This run uses the ASAP7 PDK with modified .lib files. The gates' delay, capacitance and power values were changed, so the results differ from those of the original ASAP7. The other PDK files (.lef, .gds, wire RC) are unchanged.

## src/rtl/updn_ctrl_pkg.sv

```systemverilog
// Shared definitions for the up/down count sequencer: FSM state encoding
// and direction constants used by the sequencer and its counter core.
package updn_ctrl_pkg;

  typedef enum logic [1:0] {
    ST_IDLE = 2'd0,
    ST_LOAD = 2'd1,
    ST_RUN  = 2'd2,
    ST_DONE = 2'd3
  } state_t;

  localparam logic MODE_UP   = 1'b1;
  localparam logic MODE_DOWN = 1'b0;

endpackage

```

## src/rtl/updn_counter_core.sv

```systemverilog
// Modulo-(limit+1) up/down counter with a one-cycle registered wrap flag.
// load has priority over step; clr clears both count and wrap.
module updn_counter_core #(
  parameter int WIDTH = 4
) (
  input  logic             clk,
  input  logic             clr,
  input  logic             load,
  input  logic             step,
  input  logic             mode,
  input  logic [WIDTH-1:0] limit,
  output logic [WIDTH-1:0] count,
  output logic             wrap
);
  import updn_ctrl_pkg::*;

  logic [WIDTH-1:0] r_count;
  logic             r_wrap;

  // NOTE: sequential state uses nonblocking (<=) so every register samples pre-edge values.
  always_ff @(posedge clk) begin
    if (clr) begin
      r_count <= '0;
      r_wrap  <= 1'b0;
    end else begin
      r_wrap <= 1'b0;
      if (load) begin
        r_count <= (mode == MODE_UP) ? '0 : limit;
      end else if (step) begin
        if (mode == MODE_UP) begin
          if (r_count == limit) begin
            r_count <= '0;
            r_wrap  <= 1'b1;
          end else begin
            r_count <= r_count + WIDTH'(1);
          end
        end else begin
          // limit == 0 lands here every step, so count stays 0 and wrap pulses
          if (r_count == '0) begin
            r_count <= limit;
            r_wrap  <= 1'b1;
          end else begin
            r_count <= r_count - WIDTH'(1);
          end
        end
      end
    end
  end

  assign count = r_count;
  assign wrap  = r_wrap;

endmodule

```

## src/rtl/updn_count_sequencer.sv

```systemverilog
// Command-driven sequencer: accepts {mode, limit, steps}, loads the counter
// core, issues the requested number of steps, then pulses done.
module updn_count_sequencer #(
  parameter int WIDTH   = 4,
  parameter int STEPS_W = 8
) (
  input  logic               clk,
  input  logic               clr,
  input  logic               cmd_valid,
  output logic               cmd_ready,
  input  logic               cmd_mode,
  input  logic [WIDTH-1:0]   cmd_limit,
  input  logic [STEPS_W-1:0] cmd_steps,
  input  logic               abort,
  output logic [WIDTH-1:0]   count,
  output logic               busy,
  output logic               wrap,
  output logic               done
);
  import updn_ctrl_pkg::*;

  state_t             r_state;
  logic               r_mode;
  logic [WIDTH-1:0]   r_limit;
  logic [STEPS_W-1:0] r_steps;
  logic               r_done;
  logic               w_load;
  logic               w_step;

  // abort suppresses the datapath action of the aborting cycle so count holds
  assign w_load = (r_state == ST_LOAD) && !abort;
  assign w_step = (r_state == ST_RUN)  && !abort;

  updn_counter_core #(.WIDTH(WIDTH)) u_core (
    .clk   (clk),
    .clr   (clr),
    .load  (w_load),
    .step  (w_step),
    .mode  (r_mode),
    .limit (r_limit),
    .count (count),
    .wrap  (wrap)
  );

  always_ff @(posedge clk) begin
    if (clr) begin
      r_state <= ST_IDLE;
      r_mode  <= MODE_UP;
      r_limit <= '0;
      r_steps <= '0;
      r_done  <= 1'b0;
    end else begin
      r_done <= 1'b0;
      case (r_state)
        ST_IDLE: begin
          if (cmd_valid && cmd_ready) begin
            r_mode  <= cmd_mode;
            r_limit <= cmd_limit;
            r_steps <= cmd_steps;
            r_state <= ST_LOAD;
          end
        end
        ST_LOAD: begin
          if (abort) begin
            r_state <= ST_IDLE;
          end else if (r_steps == '0) begin
            r_state <= ST_DONE;
            r_done  <= 1'b1;
          end else begin
            r_state <= ST_RUN;
          end
        end
        ST_RUN: begin
          if (abort) begin
            r_state <= ST_IDLE;
          end else begin
            r_steps <= r_steps - STEPS_W'(1);
            if (r_steps == STEPS_W'(1)) begin
              r_state <= ST_DONE;
              r_done  <= 1'b1;
            end
          end
        end
        ST_DONE: r_state <= ST_IDLE;
        default: r_state <= ST_IDLE;
      endcase
    end
  end

  // ready is gated by clr combinationally so no handshake is offered during reset
  assign cmd_ready = (r_state == ST_IDLE) && !clr;
  assign busy      = (r_state == ST_LOAD) || (r_state == ST_RUN);
  assign done      = r_done;

endmodule

```

## config.mk

```make
export PLATFORM = asap7
export DESIGN_NAME = updn_count_sequencer
export DESIGN_NICKNAME = d
export VERILOG_FILES = /design/src/rtl/updn_ctrl_pkg.sv /design/src/rtl/updn_counter_core.sv /design/src/rtl/updn_count_sequencer.sv
export SDC_FILE = /design/constraint.sdc
export NUM_CORES = 1
export LEC_CHECK = 0
export BC_NLDM_LIB_FILES = /design/modified/asap7sc7p5t_AO_RVT_FF_nldm_211120.lib /design/modified/asap7sc7p5t_INVBUF_RVT_FF_nldm_220122.lib /design/modified/asap7sc7p5t_OA_RVT_FF_nldm_211120.lib /design/modified/asap7sc7p5t_SIMPLE_RVT_FF_nldm_211120.lib /design/modified/asap7sc7p5t_SEQ_RVT_FF_nldm_220123.lib
export BUFFER_PORTS_ARGS = -buffer_cell BUFx2_ASAP7_75t_R
export CAP_MARGIN = 25
export CORE_UTILIZATION = 58
export CORNER = BC
export DETAILED_ROUTE_END_ITERATION = 8
export GPL_ROUTABILITY_DRIVEN = 0
export PLACE_DENSITY = 0.88
export SYNTH_ARGS = -nofsm -noshare
export SYNTH_HDL_FRONTEND = slang
export SYNTH_SLANG_ARGS = --single-unit
```

## constraint.sdc

```tcl
# times in ps, capacitances in fF
create_clock -name clk -period 220 [get_ports clk]
set_input_delay 55 -clock clk [delete_from_list [all_inputs] [get_ports clk]]
set_output_delay 55 -clock clk [all_outputs]
set_load 1 [all_outputs]
```

## asap7_excerpts/config.mk

```make
# Some lines of asap7/config.mk
# A value set with ?= is a default, which the design's own settings replace.
export DONT_USE_CELLS          = *x1p*_ASAP7* *xp*_ASAP7*
export DONT_USE_CELLS          += SDF* ICG*
export PLACE_DENSITY ?= 0.60
export MIN_ROUTING_LAYER       ?= M2
export MIN_CLK_ROUTING_LAYER   ?= M4
export MAX_ROUTING_LAYER       ?= M7
```

## asap7_excerpts/tech.lef

```lef
# Some lines of asap7/lef/asap7_tech_1x_201209.lef
LAYER M1
  TYPE ROUTING ;
  DIRECTION VERTICAL ;
  PITCH 0.036 ;
  WIDTH 0.018 ;
END M1
LAYER M2
  TYPE ROUTING ;
  DIRECTION HORIZONTAL ;
  WIDTH 0.018 ;
  PITCH 0.045 0.036 ;
END M2
LAYER M3
  TYPE ROUTING ;
  DIRECTION VERTICAL ;
  PITCH 0.036 ;
  WIDTH 0.018 ;
END M3
LAYER M4
  TYPE ROUTING ;
  DIRECTION HORIZONTAL ;
  PITCH 0.048 ;
  WIDTH 0.024 ;
END M4
LAYER M5
  TYPE ROUTING ;
  DIRECTION VERTICAL ;
  PITCH 0.048 ;
  WIDTH 0.024 ;
END M5
LAYER M6
  TYPE ROUTING ;
  DIRECTION HORIZONTAL ;
  PITCH 0.064 ;
  WIDTH 0.032 ;
END M6
LAYER M7
  TYPE ROUTING ;
  DIRECTION VERTICAL ;
  PITCH 0.064 ;
  WIDTH 0.032 ;
  TYPE ROUTING ;
  DIRECTION VERTICAL ;
END M7
# Some lines of asap7/lef/asap7sc7p5t_28_R_1x_220121a.lef
SITE asap7sc7p5t
  CLASS CORE ;
  SIZE 0.054 BY 0.270 ;
END asap7sc7p5t
```

## asap7_excerpts/setRC.tcl

```tcl
# Some lines of asap7/setRC.tcl
# kohm/um and fF/um, for estimates until the routed wires are extracted.
set_layer_rc -layer M2 -resistance 4.62311E-02 -capacitance 1.84542E-01
set_layer_rc -layer M3 -resistance 3.63251E-02 -capacitance 1.53955E-01
set_layer_rc -layer M4 -resistance 2.03083E-02 -capacitance 1.89434E-01
set_layer_rc -layer M5 -resistance 1.93005E-02 -capacitance 1.71593E-01
set_layer_rc -layer M6 -resistance 1.18619E-02 -capacitance 1.76146E-01
set_layer_rc -layer M7 -resistance 1.25311E-02 -capacitance 1.47030E-01
set_wire_rc -signal -resistance 3.23151E-02 -capacitance 1.73323E-01
set_wire_rc -clock -resistance 5.13971E-02 -capacitance 1.44549E-01
```

## asap7_excerpts/modified/cells.lib

```liberty
/* modified .lib (not the original values) */
/* Excerpt of the modified library that the flow read. Cells: for some kinds of gate, the type with
   the most instances after synthesis (run 1). Some cells of the worst setup path after layout (run
   1) are included. Delay tables are given for some arcs of that path, cut to the rows and columns
   near its slews and loads. The other tables are samples, cut to their first index points. Units
   and nominal conditions, the same in each file, are given once. Everything else is left out. */
/* /design/modified/asap7sc7p5t_AO_RVT_FF_nldm_211120.lib (modified) */
library (asap7sc7p5t_AO_RVT_FF_nldm_211120) {
  delay_model : table_lookup;
  capacitive_load_unit (1,ff);
  leakage_power_unit : "1pW";
  time_unit : "1ps";
  voltage_unit : "1V";
  nom_voltage : 0.77;
  lu_table_template (delay_template_7x7_x1) {
    variable_1 : input_net_transition;
    variable_2 : total_output_net_capacitance;
  }
  cell (AO21x1_ASAP7_75t_R) {
    area : 0.08748;
    leakage_power () {
      value : 72.9934;
    }
    pin (Y) {
      direction : output;
      function : "(A1 * A2) + (B)";
      timing () {
        related_pin : "A1";
        timing_sense : positive_unate;
        timing_type : combinational;
        cell_rise (delay_template_7x7_x1) {
          index_1 ("5, 10");
          index_2 ("0.72, 1.44");
          values ( \
            "13.9052, 16.4704", \
            "14.8953, 17.4647" \
          );
        }
      }
    }
    pin (A1) {
      direction : input;
      capacitance : 0.657208;
    }
    pin (A2) {
      direction : input;
      capacitance : 0.672223;
    }
    pin (B) {
      direction : input;
      capacitance : 0.672531;
    }
  }
}
/* /design/modified/asap7sc7p5t_INVBUF_RVT_FF_nldm_220122.lib (modified) */
library (asap7sc7p5t_INVBUF_RVT_FF_nldm_211120) {
  lu_table_template (delay_template_7x7_x1) {
    variable_1 : input_net_transition;
    variable_2 : total_output_net_capacitance;
  }
  cell (BUFx2_ASAP7_75t_R) {
    area : 0.0729;
    leakage_power () {
      value : 95.6765;
    }
    pin (Y) {
      direction : output;
      function : "A";
      timing () {
        related_pin : "A";
        timing_sense : positive_unate;
        timing_type : combinational;
        cell_rise (delay_template_7x7_x1) {
          index_1 ("10, 20");
          index_2 ("1.44, 2.88, 5.76");
          values ( \
            "13.3688, 15.5142, 19.3305", \
            "15.9102, 18.0422, 21.8489" \
          );
        }
      }
    }
    pin (A) {
      direction : input;
      capacitance : 0.502027;
    }
  }
  cell (BUFx5_ASAP7_75t_R) {
    area : 0.11664;
    pin (Y) {
      direction : output;
      function : "A";
      timing () {
        related_pin : "A";
        timing_sense : positive_unate;
        timing_type : combinational;
        cell_rise (delay_template_7x7_x1) {
          index_1 ("10, 20, 40");
          index_2 ("11.52, 23.04, 46.08");
          values ( \
            "21.0824, 27.1977, 38.8887", \
            "23.9459, 30.0327, 41.672", \
            "28.4321, 34.5885, 46.2761" \
          );
        }
      }
    }
    pin (A) {
      direction : input;
      capacitance : 0.603432;
    }
  }
  cell (INVx1_ASAP7_75t_R) {
    area : 0.04374;
    leakage_power () {
      value : 40.1179;
    }
    pin (Y) {
      direction : output;
      function : "!A";
      timing () {
        related_pin : "A";
        timing_sense : negative_unate;
        timing_type : combinational;
        cell_rise (delay_template_7x7_x1) {
          index_1 ("5, 10");
          index_2 ("0.72, 1.44");
          values ( \
            "5.76583, 7.9582", \
            "7.40664, 9.8251" \
          );
        }
      }
    }
    pin (A) {
      direction : input;
      capacitance : 0.622182;
    }
  }
}
/* /design/modified/asap7sc7p5t_OA_RVT_FF_nldm_211120.lib (modified) */
library (asap7sc7p5t_OA_RVT_FF_nldm_211120) {
  lu_table_template (delay_template_7x7_x1) {
    variable_1 : input_net_transition;
    variable_2 : total_output_net_capacitance;
  }
  power_lut_template (power_template_7x7_x1) {
    variable_1 : input_transition_time;
    variable_2 : total_output_net_capacitance;
  }
  cell (OA21x2_ASAP7_75t_R) {
    area : 0.10206;
    leakage_power () {
      value : 159.831;
    }
    pin (Y) {
      direction : output;
      function : "(A1 * B) + (A2 * B)";
      timing () {
        related_pin : "A1";
        timing_sense : positive_unate;
        timing_type : combinational;
        cell_rise (delay_template_7x7_x1) {
          index_1 ("5, 10");
          index_2 ("1.44, 2.88, 5.76");
          values ( \
            "17.8315, 20.7166, 25.6586", \
            "19.4977, 22.3835, 27.3216" \
          );
        }
      }
      internal_power () {
        related_pin : "B";
        when : "(!A1 * A2)";
        rise_power (power_template_7x7_x1) {
          index_1 ("5, 10");
          index_2 ("1.44, 2.88, 5.76");
          values ( \
            "0.247632, 0.259092, 0.271862", \
            "0.240903, 0.251602, 0.265051" \
          );
        }
      }
    }
    pin (A1) {
      direction : input;
      capacitance : 0.643091;
    }
    pin (A2) {
      direction : input;
      capacitance : 0.67443;
    }
    pin (B) {
      direction : input;
      capacitance : 0.661774;
    }
  }
}
/* /design/modified/asap7sc7p5t_SIMPLE_RVT_FF_nldm_211120.lib (modified) */
library (asap7sc7p5t_SIMPLE_RVT_FF_nldm_250407) {
  lu_table_template (delay_template_7x7) {
    variable_1 : input_net_transition;
    variable_2 : total_output_net_capacitance;
  }
  power_lut_template (power_template_7x7) {
    variable_1 : input_transition_time;
    variable_2 : total_output_net_capacitance;
  }
  cell (AND3x1_ASAP7_75t_R) {
    area : 0.08748;
    cell_leakage_power : 60.6134;
    leakage_power () {
      value : 60.6134;
    }
    pin (Y) {
      direction : output;
      function : "(A * B * C)";
      timing () {
        related_pin : "A";
        timing_sense : positive_unate;
        timing_type : combinational;
        cell_rise (delay_template_7x7) {
          index_1 ("5, 10");
          index_2 ("0.72, 1.44, 2.88");
          values ( \
            "20.3637, 23.6733, 29.3247", \
            "21.9871, 25.2783, 30.9209" \
          );
        }
      }
    }
    pin (A) {
      direction : input;
      capacitance : 0.653322;
    }
    pin (B) {
      direction : input;
      capacitance : 0.612447;
    }
    pin (C) {
      direction : input;
      capacitance : 0.645417;
    }
  }
  cell (NAND2x1_ASAP7_75t_R) {
    area : 0.08748;
    cell_leakage_power : 110.995;
    leakage_power () {
      value : 110.995;
    }
    pin (Y) {
      direction : output;
      function : "(!A) + (!B)";
      timing () {
        related_pin : "A";
        timing_sense : negative_unate;
        timing_type : combinational;
        cell_rise (delay_template_7x7) {
          index_1 ("5, 10");
          index_2 ("0.72, 1.44");
          values ( \
            "9.92632, 12.4892", \
            "12.0243, 14.6025" \
          );
        }
      }
    }
    pin (A) {
      direction : input;
      capacitance : 1.2732;
    }
    pin (B) {
      direction : input;
      capacitance : 1.27505;
    }
  }
  cell (NOR2x1_ASAP7_75t_R) {
    area : 0.08748;
    cell_leakage_power : 72.4792;
    leakage_power () {
      value : 72.4792;
    }
    pin (Y) {
      direction : output;
      function : "(!A * !B)";
      timing () {
        related_pin : "A";
        timing_sense : negative_unate;
        timing_type : combinational;
        cell_rise (delay_template_7x7) {
          index_1 ("5, 10");
          index_2 ("0.72, 1.44, 2.88");
          values ( \
            "7.41358, 9.47765, 13.5147", \
            "8.74522, 10.8752, 14.9324" \
          );
        }
      }
    }
    pin (A) {
      direction : input;
      capacitance : 1.13302;
    }
    pin (B) {
      direction : input;
      capacitance : 1.14836;
    }
  }
  cell (OR3x1_ASAP7_75t_R) {
    area : 0.08748;
    cell_leakage_power : 74.2628;
    leakage_power () {
      value : 74.2628;
    }
    pin (Y) {
      direction : output;
      function : "(A) + (B) + (C)";
      timing () {
        related_pin : "A";
        timing_sense : positive_unate;
        timing_type : combinational;
        cell_rise (delay_template_7x7) {
          index_1 ("5, 10, 20");
          index_2 ("0.72, 1.44");
          values ( \
            "9.78582, 11.8248", \
            "11.1644, 13.2059", \
            "13.0473, 15.1183" \
          );
        }
      }
    }
    pin (A) {
      direction : input;
      capacitance : 0.647158;
    }
    pin (B) {
      direction : input;
      capacitance : 0.607055;
    }
    pin (C) {
      direction : input;
      capacitance : 0.639805;
    }
  }
  cell (XOR2x2_ASAP7_75t_R) {
    area : 0.16038;
    cell_leakage_power : 217.654;
    leakage_power () {
      value : 217.654;
    }
    pin (Y) {
      direction : output;
      function : "(A * !B) + (!A * B)";
      timing () {
        related_pin : "B";
        timing_sense : non_unate;
        timing_type : combinational;
        cell_rise (delay_template_7x7) {
          index_1 ("20, 40, 80");
          index_2 ("1.44, 2.88, 5.76");
          values ( \
            "30.337, 33.144, 37.9284", \
            "35.0758, 37.8703, 42.6485", \
            "41.9837, 44.782, 49.5692" \
          );
        }
      }
      internal_power () {
        related_pin : "B";
        rise_power (power_template_7x7) {
          index_1 ("5, 10");
          index_2 ("1.44, 2.88");
          values ( \
            "1.57524, 1.59169", \
            "1.56032, 1.5801" \
          );
        }
      }
    }
    pin (A) {
      direction : input;
      capacitance : 1.08545;
    }
    pin (B) {
      direction : input;
      capacitance : 1.1791;
    }
  }
}
/* /design/modified/asap7sc7p5t_SEQ_RVT_FF_nldm_220123.lib (modified) */
library (asap7sc7p5t_SEQ_RVT_FF_nldm_220123) {
  lu_table_template (delay_template_7x7) {
    variable_1 : input_net_transition;
    variable_2 : total_output_net_capacitance;
  }
  power_lut_template (passive_power_template_7x1) {
    variable_1 : input_transition_time;
  }
  cell (DFFHQNx1_ASAP7_75t_R) {
    area : 0.2916;
    leakage_power () {
      value : 144.67;
    }
    pin (QN) {
      direction : output;
      function : "IQN";
      timing () {
        related_pin : "CLK";
        timing_sense : non_unate;
        timing_type : rising_edge;
        cell_rise (delay_template_7x7) {
          index_1 ("20, 40");
          index_2 ("1.44, 2.88");
          values ( \
            "45.7598, 51.8045", \
            "49.88, 55.9226" \
          );
        }
      }
    }
    pin (CLK) {
      direction : input;
      capacitance : 0.480249;
      internal_power () {
        when : "(!D * !QN)";
        fall_power (passive_power_template_7x1) {
          index_1 ("5, 10, 20");
          values ( \
            "0.766435, 0.760248, 0.754742" \
          );
        }
      }
    }
    pin (D) {
      direction : input;
      capacitance : 0.571642;
    }
    ff (IQN,IQNN) {
      clocked_on : "CLK";
      next_state : "!D";
    }
  }
}
```

(results with the modified .lib)
* Word level (Yosys, flattened, before mapping)
Cells that the tools add are included.
** Cells by class
- $add $sub $neg :: 3
- Equality and inequality tests :: 8
- Muxes and demuxes :: 23
- Bitwise operators :: 1
- Reduce and logical (&&, ||, !) cells :: 16
** Operator list (number)
- $mux W4 :: 6
- $mux W8 :: 2
- $pmux W8 S2 :: 1
- $eq A8 B1 Y1 const B :: 1
- $logic_not A8 Y1 :: 1
- $mux W1 :: 8
- $mux W2 :: 4
- $pmux W2 S4 :: 1
- $sub A8 B1 Y8 const B :: 1
- $add A4 B1 Y4 const B :: 1
- $eq A2 B2 Y1 const B :: 2
- $eq A4 B4 Y1 :: 1
- $logic_and A1 B1 Y1 :: 4
- $logic_not A4 Y1 :: 1
- $ne A2 B2 Y1 const B :: 2
- $reduce_and A2 Y1 :: 2
- $reduce_bool A2 Y1 :: 2
- $sub A4 B1 Y4 const B :: 1
- $ne A3 B3 Y1 const B :: 1
- $reduce_and A3 Y1 :: 1
- $reduce_or A3 Y1 :: 1
- $eq A2 B1 Y1 const B :: 1
- $logic_not A1 Y1 :: 2
- $logic_not A2 Y1 :: 1
- 3 further kinds :: 3
** Word-level totals
- Flip-flop bits (word level) :: 21
- Output and inout bits :: 8
- Word-level logic and storage cells :: 58

* Logic depth before layout (Yosys ltp)
Gate-level depths: netlist (run 1).
- Depth after elaboration :: 5
- Depth in mapped cells :: 6

* By module
Synthesis (run 1) repeated with hierarchy kept, for this count alone.
** Second synthesis, totals
- Cell total of the unflattened synthesis :: 190
- Area, all modules :: 24.830 sq um
** By module, submodules not included
- updn_count_sequencer :: times used 1, cells each 126, area each 17.073 sq um
- updn_counter_core :: times used 1, cells each 64, area each 7.757 sq um

* Least setup slack after synthesis (run 1)
No wires, ideal clock.
- Path kind :: register to register
- Start point :: register r_steps[3]
- End point :: register r_steps[6]
- Arrival time :: 178.6 ps
- Path slack :: 24.5 ps
- Cell stages (with the launch flop) :: 5
- Clock period less this slack :: 195.5 ps
- Cell sequence :: DFFHQNx1 > AND5x2 > AND5x2 > OA211x2 > OA21x2
** On the way
- Cells in the longest elaborated chain, start to end :: 3
** RTL lines
- start: declaration :: line updn_count_sequencer.sv:25 : logic [STEPS_W-1:0] r_steps;
- start signal: assignment :: line updn_count_sequencer.sv:59 : r_steps <= cmd_steps;
- start signal: assignment :: line updn_count_sequencer.sv:77 : r_steps <= r_steps - STEPS_W'(1);
- $sub A8 B1 Y8 :: line updn_count_sequencer.sv:77
- $mux W8 :: line updn_count_sequencer.sv:74 : if (abort) begin
- $pmux W8 S2 :: line updn_count_sequencer.sv:54 : case (r_state)
Every way passes these cells. The select of a mux whose other input is x is not followed.
A chain may end at the register's enable or synchronous reset.

* Worst setup path after layout (run 1)
- Start point :: register r_state[1]
- End point :: output port busy
** On the way
- Cells in the longest elaborated chain, start to end :: 2
- Elaborated cells between the ends (all ways) :: 3
- Classes of those cells :: eq/ne: 2; reduce/logical: 1
** RTL lines
- start: declaration :: line updn_count_sequencer.sv:22 : state_t r_state;
- start signal: assignment :: line updn_count_sequencer.sv:47 : r_state <= ST_IDLE;
- start signal: assignment :: line updn_count_sequencer.sv:60 : r_state <= ST_LOAD;
- start signal: assignment :: line updn_count_sequencer.sv:65 : r_state <= ST_IDLE;
- $eq A2 B1 Y1 or $eq A2 B2 Y1 (tied branches) :: line updn_count_sequencer.sv:92 : assign busy = (r_state == ST_LOAD) || (r_state == ST_RUN);
- $logic_or A1 B1 Y1 * :: line updn_count_sequencer.sv:92
- end: declaration :: line updn_count_sequencer.sv:16 : output logic busy,
Every way passes the cells marked *; elsewhere a longest branch is shown, timed or not.

* Use of the excerpt's cells after synthesis (run 1)
** Instances and area
- DFFHQNx1 :: number 21, area 6.124 sq um
- OA21x2 :: number 20, area 2.041 sq um
- INVx1 :: number 19, area 0.831 sq um
- AND3x1 :: number 10, area 0.875 sq um
- BUFx2 :: number 8, area 0.583 sq um
- AO21x1 :: number 7, area 0.612 sq um
- NOR2x1 :: number 7, area 0.612 sq um
- XOR2x2 :: number 6, area 0.962 sq um
- NAND2x1 :: number 5, area 0.437 sq um
- OR3x1 :: number 5, area 0.437 sq um
- BUFx5 :: number 1, area 0.117 sq um
- types not in the excerpt (23) :: number 76, area 10.410 sq um
- total :: number 185, area 24.042 sq um

* Cell delays on the worst setup path of the routed design (run 1)
Loads are pin plus wire capacitance. Wire resistance can move a delay away from a plain table lookup.
** Start of the path
- Path kind :: register to output
- Launch clock arrival :: 31.5 ps
** Arc by arc
- DFFHQNx1 :: pins CLK to QN, transitions rise to rise, input wire delay 0.0 ps, input slew 23.2 ps, load capacitance 1.44 fF, arc delay 46.4 ps, output arrival 77.9 ps
- BUFx5 :: pins A to Y, transitions rise to rise, input wire delay 0.1 ps, input slew 19.2 ps, load capacitance 21.19 fF, arc delay 27.6 ps, output arrival 105.6 ps
- XOR2x2 :: pins B to Y, transitions rise to rise, input wire delay 2.8 ps, input slew 31.3 ps, load capacitance 2.87 fF, arc delay 35.7 ps, output arrival 144.1 ps
- BUFx2 :: pins A to Y, transitions rise to rise, input wire delay 0.2 ps, input slew 14.6 ps, load capacitance 1.30 fF, arc delay 14.3 ps, output arrival 158.6 ps
** End of the path
- Arrival time :: 158.8 ps
- Data required time :: 165.0 ps
- Path slack :: 6.2 ps

(results with the modified .lib)
==> metrics, run 1 <==
hold_ws=35.38 ps; Clock power frac=0.135; Clk Latency, worst-skew pair=32 ps; CTS tree=done; xor/xnor cell area share of the yosys netlist=0.04669; Core Region=just under 40 sq um; DRT iter0 DRCs=66; Async SR Flop Fraction=0; Reg-to-Reg End=done; GRT Util Overall=0.08326; register share of total power=0.432; first-pass GRT wire length=747 um; share of the synthesized area in the top cell type=0.2547; Seq/Total Area, Yosys=0.2547; highest metal used=M5; Routed M2 length=166 um; post-synthesis simple-gate area fraction=0.2432; Pre-antenna DRT Iters=3; setup TNS=0 ps; Synth Flop Type=DFFHQNx1; hold crit path type=primary input to flop; Top Ports=25; fmax=4678 MHz; Slew Limit Headroom=0.7559; root buffer cell=BUFx2; Rows=23; clk slew on worst S/H paths=23 ps; DP Area=26.42 sq um; wire per inst=1.830 um; fillers=194; Worst Path Required=165 ps; Antenna Nets Post-Route=0; Cell Pwr Density=16640 mW/mm^2; Die H=8.438 um; r2r setup slk=21 ps; Hold Buf Count CTS=0; synthesis-to-layout area growth=11.65%; FF+latch count, synth=21; final setup vio count=0; nets@finish=between 200 and 250; M3 wire length=229 um; Total Routed Length=~460 um; Yosys warning total=1; CTS H-tree depth=1; vias in the first global route=1699; Mapped Avg Cell Area=roughly 0.13 sq um; vias per inst=roughly 7.3; largest family of logic cells by synthesized area=compound AO/OA/AOI/OAI gates; Tcrit/Tclk final=0.9716; worst setup margin=6.245 ps; count leader, synth=DFFHQNx1; Clock Path Buffers=2; worst-path maximum fanout=23; crit path to=busy; post-synthesis adder-cell area fraction=0; Setup Crit Path Kind=flop to output pin; Setup Skew=around 2.3 ps; detailed-placement wirelength estimate=354.9 um; die width=8.438 um; largest net degree at the start of global routing=24; Num CTS Buffers=3; top cells by area, synth=DFFHQNx1 (25%), OA21x2 (8.5%), OA31x2 (8.2%); Starting Density=0.6076; minimum clock period=~210 ps; Compound-Gate Fraction of Synth Area=0.3414; Mapped Area=~24 sq um; die area=71.20 sq um; Hold Fails Final Rpt=0; Pint=~0.00029 W; diode count=0; Syn Inst Count=185; Worst setup EP type=output pin; Final Cell Area=roughly 27 sq um; P_sw=0.0001582 W; worst reg-to-reg path cell count=4; fin cells=roughly 250; DRC=0; IO buf count=24; Max Cap Viol=0; Synth cell types=34; Leak=18.68 nW; leading cell types by count after synthesis=DFFHQNx1 (21), OA21x2 (20), INVx1 (19); CP Launch Point=r_state[1]; logic gate share of total power=0.433; cell count after placement=248; Max VDD drop=5374 uV; Place WS=18.65 ps; Worst Tran Pin Value=78.10 ps; M4 WL post-DR=50 um; Via Count=1857; RSZ-0062 raised after global routing=no; Sink Count=21; Congestion Overflow GR=0; fin. max-slew vios=0; share of layout cells above drive strength 1=0.4976; Reg-to-Reg Start=r_steps[2]; Startpoint Class=flop; cell taking the most area after synthesis=DFFHQNx1; switch share=0.3542; status=finished clean; Synthesized Nets=202; Critical Path AT=159 ps
area by class of cell:
type                       count  area [sq um]  area share
clock buffer                   4        0.2916     0.01086
inverter                      19        0.8311     0.03096
multi-input combinational    125         15.18      0.5655
sequential                    21         6.138      0.2287
tap                           46         1.341     0.04997
timing repair buffer          38         3.062      0.1141
registers in the layout (all words and copies together), names as in the netlist:
register and count:
r_state 2, r_steps 8, r_mode 1, r_limit 4, done 1, u_core.count 4
u_core.wrap 1
power groups by stage:
stage / Combinational, W / Sequential (W) / Clock [W]
6_report: 0.000194 / 0.000193 / 0.0000602
5_1_grt: 0.000200 / 0.000194 / 0.0000651
4_1_cts: 0.000191 / 0.000192 / 0.0000612
3_5_place_dp: 0.000190 / 0.000198 / 0
3_3_place_gp: 0.000186 / 0.000198 / 0
2_1_floorplan: 0.000178 / 0.000188 / 0
per-layer routing:
| layer | GRT usage | vias up |
|---|---|---|
| M1 | - | 716 |
| M2 | 0.1939 | 997 |
| M4 | 0.02341 | 21 |
| M3 | 0.1630 | 123 |
| M6 | 0 | 0 |
| M7 | 0 | - |
| M5 | 0.02520 | 0 |
through the flow:
step	power (W)	utilization
2_1_floorplan	0.0003665	-
3_3_place_gp	0.0003843	0.6676
3_5_place_dp	0.0003882	0.6676
4_1_cts	0.0004443	0.6758
5_1_grt	0.0004590	0.6783
6_report	0.0004466	0.6783
cell families (layout without fill, tap and decap cells):
family | count (synthesis) | count (layout)
AOI/OAI and AO/OA | 62 | 62
and+or+nand+nor | 56 | 56
buffers and inverters | 39 | 61
DFF | 21 | 21
xor gates and xnor gates | 7 | 7
critical path, cell delays in order, from the launching register on:
cell	delay [ps]
DFFHQNx1	46
BUFx5	28
XOR2x2	36
BUFx2	14
worst min-delay path by stage:
stage	endpoint	depth (start not counted)	startpoint
finish	r_limit[0]	2	cmd_limit[0]
global route	r_limit[0]	2	cmd_limit[0]
CTS	r_limit[0]	2	cmd_limit[0]
detailed placement	r_steps[7]	2	r_steps[7]
global placement	r_steps[7]	2	r_steps[7]
floorplan	r_steps[7]	2	r_steps[7]
layout by cell type, fill, tap and decap left out, types with 3 or more instances in the layout:
cell type and n:
AND3x1 10, OR3x1 5, BUFx3 12, AND4x1 7, AND5x1 4, OA31x2 9
INVx1 19, NOR2x1 7, DFFHQNx1 20, NAND2x1 5, AO21x1 7, OA21x2 20
AND4x2 4, OA211x2 9, AND2x2 3, AOI21x1 3, AOI221x1 3, OR2x2 4
BUFx2 28, OAI21x1 5, XOR2x2 6
what timing repair did:
action,4_1_cts,5_1_grt
gates cloned,0,0
pin swaps,0,1
setup endpoints to repair,1,2
setup buffers,0,1
resized for setup,1,2
(Power assumes the default switching activity.)
==> run 2, diff against run 1 <==
--- a/config.mk
+++ b/config.mk
@@ -12,7 +12,9 @@
 export CORNER = BC
 export DETAILED_ROUTE_END_ITERATION = 8
 export GPL_ROUTABILITY_DRIVEN = 0
-export PLACE_DENSITY = 0.88
+export PLACE_DENSITY = 0.87
 export SYNTH_ARGS = -nofsm -noshare
 export SYNTH_HDL_FRONTEND = slang
+export SYNTH_HIERARCHICAL = 1
+export SYNTH_MINIMUM_KEEP_SIZE = 0
 export SYNTH_SLANG_ARGS = --single-unit
(results with the modified .lib)
==> metrics, run 2 <==
cell taking the most area after synthesis=DFFHQNx1; hold crit path type=primary input to flop; P_sw=0.0001595 W (+0.82%); Antenna Nets Post-Route=0 (unchanged); Pint=0.0002838 W (-1.6%); register with the most flip-flops=r_steps; leading cell types by count after synthesis=INVx1 (25), DFFHQNx1 (21), BUFx6f (11); Reg-to-Reg End=u_core/count[3]; Yosys warning total=33 (+32); Synth cell types=40 (+18%); Final Cell Area=27.44 sq um (+2.2%); most common cell after layout, fill and taps aside=BUFx2; Max VDD drop=5211 uV (-3.0%); logic gate share of total power=0.440 (+0.007); Tcrit/Tclk final=0.9412 (-0.03038); crit path to=u_core/count[3]; Clk Latency, worst-skew pair=32 ps (about the same); Rows=23 (unchanged); worst-path maximum fanout=10 (-57%); Syn Inst Count=190 (+2.7%); RSZ-0062 raised after global routing=no; fin. max-slew vios=0 (unchanged); r2r setup slk=13 ps (-8 ps); share of layout cells above drive strength 1=0.4299 (-0.06772); most frequent cells in the layout=BUFx2 (28), INVx1 (25), DFFHQNx1 (20), BUFx3 (20); Worst Path Required=243 ps (+78 ps); DP Area=27.05 sq um (+2.4%); Critical Path AT=230 ps (+71 ps); Slew Limit Headroom=0.8054 (+0.04942); CTS tree=done; Seq/Total Area, Yosys=0.2466 (-0.008076); Hold Buf Count CTS=0 (unchanged); CTS H-tree depth=1 (unchanged); die area=72.97 sq um (+2.5%); overall power=0.0004433 W (-0.74%); Compound-Gate Fraction of Synth Area=0.3100 (-0.03138); register share of total power=0.422 (-0.010); setup TNS=0 ps (unchanged); largest net degree at the start of global routing=16 (-33%); Setup Skew=2.607 ps (+0.3046 ps); Congestion Overflow GR=0 (unchanged); worst reg-to-reg path cell count=8 (+4); FF+latch count, synth=21 (unchanged); first-pass GRT wire length=707 um (-5.4%); Worst Tran Pin Value=62.29 ps (-15.82 ps); Sink Count=21 (unchanged); Clock power frac=0.138 (+0.003); Max Cap Viol=0 (unchanged); IO buf count=24 (unchanged); Reg-to-Reg Start=r_state[0]; Async SR Flop Fraction=0 (unchanged); Die H=8.542 um (+1.2%); diode count=0 (unchanged); vias in the first global route=1629 (-4.1%); Core Region=40.24 sq um (+1.7%); Cell Pwr Density=16150 mW/mm^2 (-2.9%); DRT iter0 DRCs=34 (-48%); Num CTS Buffers=3 (unchanged); nets@finish=239 (+6.2%); Pre-antenna DRT Iters=4 (+1); GRT Util Overall=0.07754 (-0.005723); final setup vio count=0 (unchanged); status=finished clean; Synthesized Nets=207 (+2.5%); die width=8.542 um (+1.2%); DRC=0 (unchanged); Synth Flop Type=DFFHQNx1; post-synthesis simple-gate area fraction=0.2272 (-0.01593); Worst setup EP type=flop; Leak=19.00 nW (+1.7%); xor/xnor cell area share of the yosys netlist=0.04756 (+0.0008682); vias per inst=6.738 (-8.2%); Via Count=1799 (-3.1%); share of the synthesized area in the top cell type=0.2466 (-0.008076); count leader, synth=INVx1; Hold Fails Final Rpt=0 (unchanged); switch share=0.3598 (+0.005568); root buffer cell=BUFx2; CP Launch Point=r_state[0]; largest family of logic cells by synthesized area=compound AO/OA/AOI/OAI gates; fmax=4829 MHz (+3.2%); Total Routed Length=429 um (-7.3%); post-synthesis adder-cell area fraction=0 (unchanged); top cells by area, synth=DFFHQNx1 (25%), BUFx6f (6.5%), INVx1 (4.4%); Mapped Avg Cell Area=0.1307 sq um (+0.56%); Top Ports=25 (unchanged); Mapped Area=24.83 sq um (+3.3%); wire per inst=1.607 um (-12%); max reg flops=8 (unchanged); detailed-placement wirelength estimate=339.3 um (-4.4%); Startpoint Class=flop; Clock Path Buffers=2 (unchanged); minimum clock period=207.1 ps (-6.684 ps); clk slew on worst S/H paths=24 ps (about the same); synthesis-to-layout area growth=10.51%; Starting Density=0.6170 (+0.009451); Setup Crit Path Kind=flop to flop
[run 2: cells by family (layout without fill, tap and decap cells)]
kind of cell / after synthesis / after routing
buffers and inverters: 46 / 77
xor gates and xnor gates: 7 / 7
DFF: 21 / 21
AOI/OAI and AO/OA: 60 / 60
and+or+nand+nor: 56 / 56
[run 2: per-stage QoR]
| step | setup slack [ps] | utilization | std cells | hold WS (ps) |
|---|---|---|---|---|
| after global routing | 9.373 | 0.6819 | 267 | 33.98 |
| after CTS | 0.6658 | 0.6793 | 266 | 33.95 |
| final | 12.93 | 0.6819 | 267 | 34.74 |
| after global placement | 13.35 | 0.6721 | 262 | 52.12 |
| after floorplan | -0.1790 | - | 190 | 51.36 |
| after detailed placement | 10.62 | 0.6721 | 262 | 52.30 |
[run 2: worst min-delay path by stage]
stage	start	to	slack, ps	depth (start not counted)
global route	clr	r_steps[6]	34	2
detailed placement	r_limit[0]	r_limit[0]	52	2
floorplan	r_limit[0]	r_limit[0]	51	2
global placement	r_limit[0]	r_limit[0]	52	2
CTS	clr	r_steps[6]	34	2
finish	clr	r_steps[6]	35	2
[run 2: critical path: stages, from the launching register on]
cell,delay (ps)
DFFHQNx2,51
BUFx3,18
INVx8,8
OR3x2,25
INVx1,19
NOR2x2,16
BUFx3,20
NAND2x1,11
AND4x1,28
[run 2: timing repair]
action,in CTS,in global routing
resized for setup,0,1
endpoints found under the setup margin,0,2
setup buffers,0,1
[run 2: final cells by class]
cell class / instances / area, sq um
Clock buffer: 4 / 0.2916
Sequential cell: 21 / 6.138
Multi-Input combinational cell: 123 / 14.58
Timing Repair Buffer: 45 / 3.645
Tap cell: 46 / 1.341
Inverter: 28 / 1.443
Fill cell: 219 / 12.80
[run 2: per-layer routing]
metal	global-route usage	vias up	share of wire	routed length [um]
M1	-	731	-	-
M2	0.1805	948	0.38	161
M3	0.1492	104	0.50	214
M4	0.02423	16	0.089	38
M5	0.02418	0	0.033	14
M6	0	0	0	0
M7	0	-	0	0
[run 2: power groups by stage]
stage / Clock [W] / Combinational, W / Sequential (W)
2_1_floorplan: 0 / 0.000181 / 0.000187
3_3_place_gp: 0 / 0.000190 / 0.000194
5_1_grt: 0.0000659 / 0.000203 / 0.000188
6_report: 0.0000613 / 0.000195 / 0.000187
3_5_place_dp: 0 / 0.000192 / 0.000194
4_1_cts: 0.0000629 / 0.000192 / 0.000188
==> run 3, diff against run 2 <==
--- a/config.mk
+++ b/config.mk
@@ -8,7 +8,9 @@
 export BC_NLDM_LIB_FILES = /design/modified/asap7sc7p5t_AO_RVT_FF_nldm_211120.lib /design/modified/asap7sc7p5t_INVBUF_RVT_FF_nldm_220122.lib /design/modified/asap7sc7p5t_OA_RVT_FF_nldm_211120.lib /design/modified/asap7sc7p5t_SIMPLE_RVT_FF_nldm_211120.lib /design/modified/asap7sc7p5t_SEQ_RVT_FF_nldm_220123.lib
 export BUFFER_PORTS_ARGS = -buffer_cell BUFx2_ASAP7_75t_R
 export CAP_MARGIN = 25
-export CORE_UTILIZATION = 58
+export CELL_PAD_IN_SITES_DETAIL_PLACEMENT = 0
+export CELL_PAD_IN_SITES_GLOBAL_PLACEMENT = 1
+export CORE_UTILIZATION = 46
 export CORNER = BC
 export DETAILED_ROUTE_END_ITERATION = 8
 export GPL_ROUTABILITY_DRIVEN = 0
(results with the modified .lib)
==> metrics, run 3 (same netlist as run 2, synthesis figures left out) <==
Top Ports=25 (unchanged); Setup Skew=3.221 ps (+0.6139 ps); RSZ-0062 raised after global routing=no; root buffer cell=BUFx2; Slew Limit Headroom=0.8484 (+0.04308); GRT Util Overall=0.06320 (-0.01434); diode count=0 (unchanged); worst-path maximum fanout=7 (-3); vias per inst=6.531 (-3.1%); die area=87.35 sq um (+20%); Clock Path Buffers=2 (unchanged); CP Buf/Inv Count=2 (-2); Startpoint Class=flop; Leak=19.10 nW (+0.51%); Clk Latency, worst-skew pair=32 ps (about the same); status=finished clean; Hold Fails Final Rpt=0 (unchanged); most used routing layer=M2; register with the most flip-flops=r_steps; Max Cap Viol=0 (unchanged); Num CTS Buffers=3 (unchanged); fmax=4653 MHz (-3.6%); fin. max-slew vios=0 (unchanged); fin util=0.5407 (-0.1411); max reg flops=8 (unchanged); CTS tree=done; Cell Pwr Density=15990 mW/mm^2 (-1.0%); Setup Crit Path Kind=flop to output pin; most common cell after layout, fill and taps aside=BUFx2; CP cell instances=BUFx3 -> XOR2x2 -> BUFx2; Worst Hold Depth=2 (unchanged); synthesis-to-layout area growth=11.45%; Die H=9.346 um (+9.4%); Max VDD drop=3689 uV (-29%); Total Routed Length=428 um (-0.23%); detailed-placement wirelength estimate=337.9 um (-0.41%); DRT iter0 DRCs=23 (-32%); Via Count=1783 (-0.89%); die width=9.346 um (+9.4%); Worst setup EP type=output pin; Worst path top cell family by delay=flip-flops; Core Region=51.18 sq um (+27%); wire per inst=1.568 um (-2.4%); GR Layer Usage M3=0.1166 (-0.03257); minimum clock period=214.9 ps (+7.828 ps); nets@finish=239 (unchanged); share of layout cells above drive strength 1=0.4299 (unchanged); hold crit path type=primary input to flop; M2 Resource Use GR=0.1553 (-0.02519); Levels on crit path=3 (-5); Worst Tran Pin Value=48.50 ps (-13.79 ps); CTS H-tree depth=1 (unchanged); CP max-delay cell=DFFHQNx1; IO buf count=24 (unchanged); final setup vio count=0 (unchanged); Largest stage delay, worst path=57 ps (+6 ps); vias in the first global route=1629 (unchanged); Rows=26 (+13%); Starting Density=0.4852 (-0.1318); clk slew on worst S/H paths=24 ps (about the same); first-pass GRT wire length=732 um (+3.5%); Tcrit/Tclk final=0.9768 (+0.03558); worst reg-to-reg path cell count=6 (-2); Critical Path AT=160 ps (-70 ps); setup TNS=0 ps (unchanged); largest net degree at the start of global routing=16 (unchanged); Sink Count=21 (unchanged); DRC=0 (unchanged); hold_ws=35.00 ps (+0.2634 ps); most frequent cells in the layout=BUFx2 (28), INVx1 (25), DFFHQNx1 (20), BUFx3 (19); Antenna Nets Post-Route=0 (unchanged); M4 Track Usage GR=0.02016 (-0.004072); Hold Buf Count CTS=0 (unchanged); Pre-antenna DRT Iters=3 (-1); Worst Path Required=165 ps (-78 ps); Congestion Overflow GR=0 (unchanged)
-- run 3: cell types whose count changed in the layout (fill, tap and decap cells not counted) --
cell / delta
BUFx6f: +1
BUFx3: -1
-- run 3: layout make-up --
cell class | count | area (sq um)
timing repair buffer | 45 | 3.703
multi-input combinational | 123 | 14.58
sequential | 21 | 6.138
clock buffer | 4 | 0.2916
fill | 291 | 23.50
tap | 52 | 1.516
inverter | 28 | 1.443
-- run 3: stage by stage --
| stage | instance area [sq um] | worst slack (ps) | power (W) | cells |
|---|---|---|---|---|
| finish | 27.67 | 5.101 | 0.0004425 | 273 |
| global route | 27.67 | 0.2117 | 0.0004572 | 273 |
| CTS | 27.51 | 0.3510 | 0.0004424 | 272 |
| detailed placement | 27.22 | 11.36 | 0.0003859 | 268 |
| global placement | 27.22 | 11.90 | 0.0003861 | 268 |
| floorplan | 24.89 | -0.1790 | 0.0003684 | 190 |
-- run 3: metal layers --
layer	vias to the layer above	wire, um
M1	731	-
M2	941	182
M3	95	194
M4	16	37
M5	0	13
M6	0	0
M7	-	0
-- run 3: what timing repair did --
item,in CTS,in global routing
gates resized for setup,0,1
setup buffers,0,1
endpoints found under the setup margin,0,1
-- run 3: path summary, 6_finish.rpt --
kind	start	end	slack (ps)
worst max-delay path	r_state[1]	busy	5
worst min-delay path	clr	r_steps[6]	35
worst max register to register	r_state[1]	r_steps[2]	11
worst min register to register	r_limit[2]	r_limit[2]	52
-- run 3: report_power, final --
part	total [W]	leakage, nW	internal (W)	switching [W]
Combinational	0.000197	15.6	0.0000940	0.000103
Clock	0.0000604	0.191	0.0000183	0.0000421
Sequential	0.000185	3.28	0.000172	0.0000128
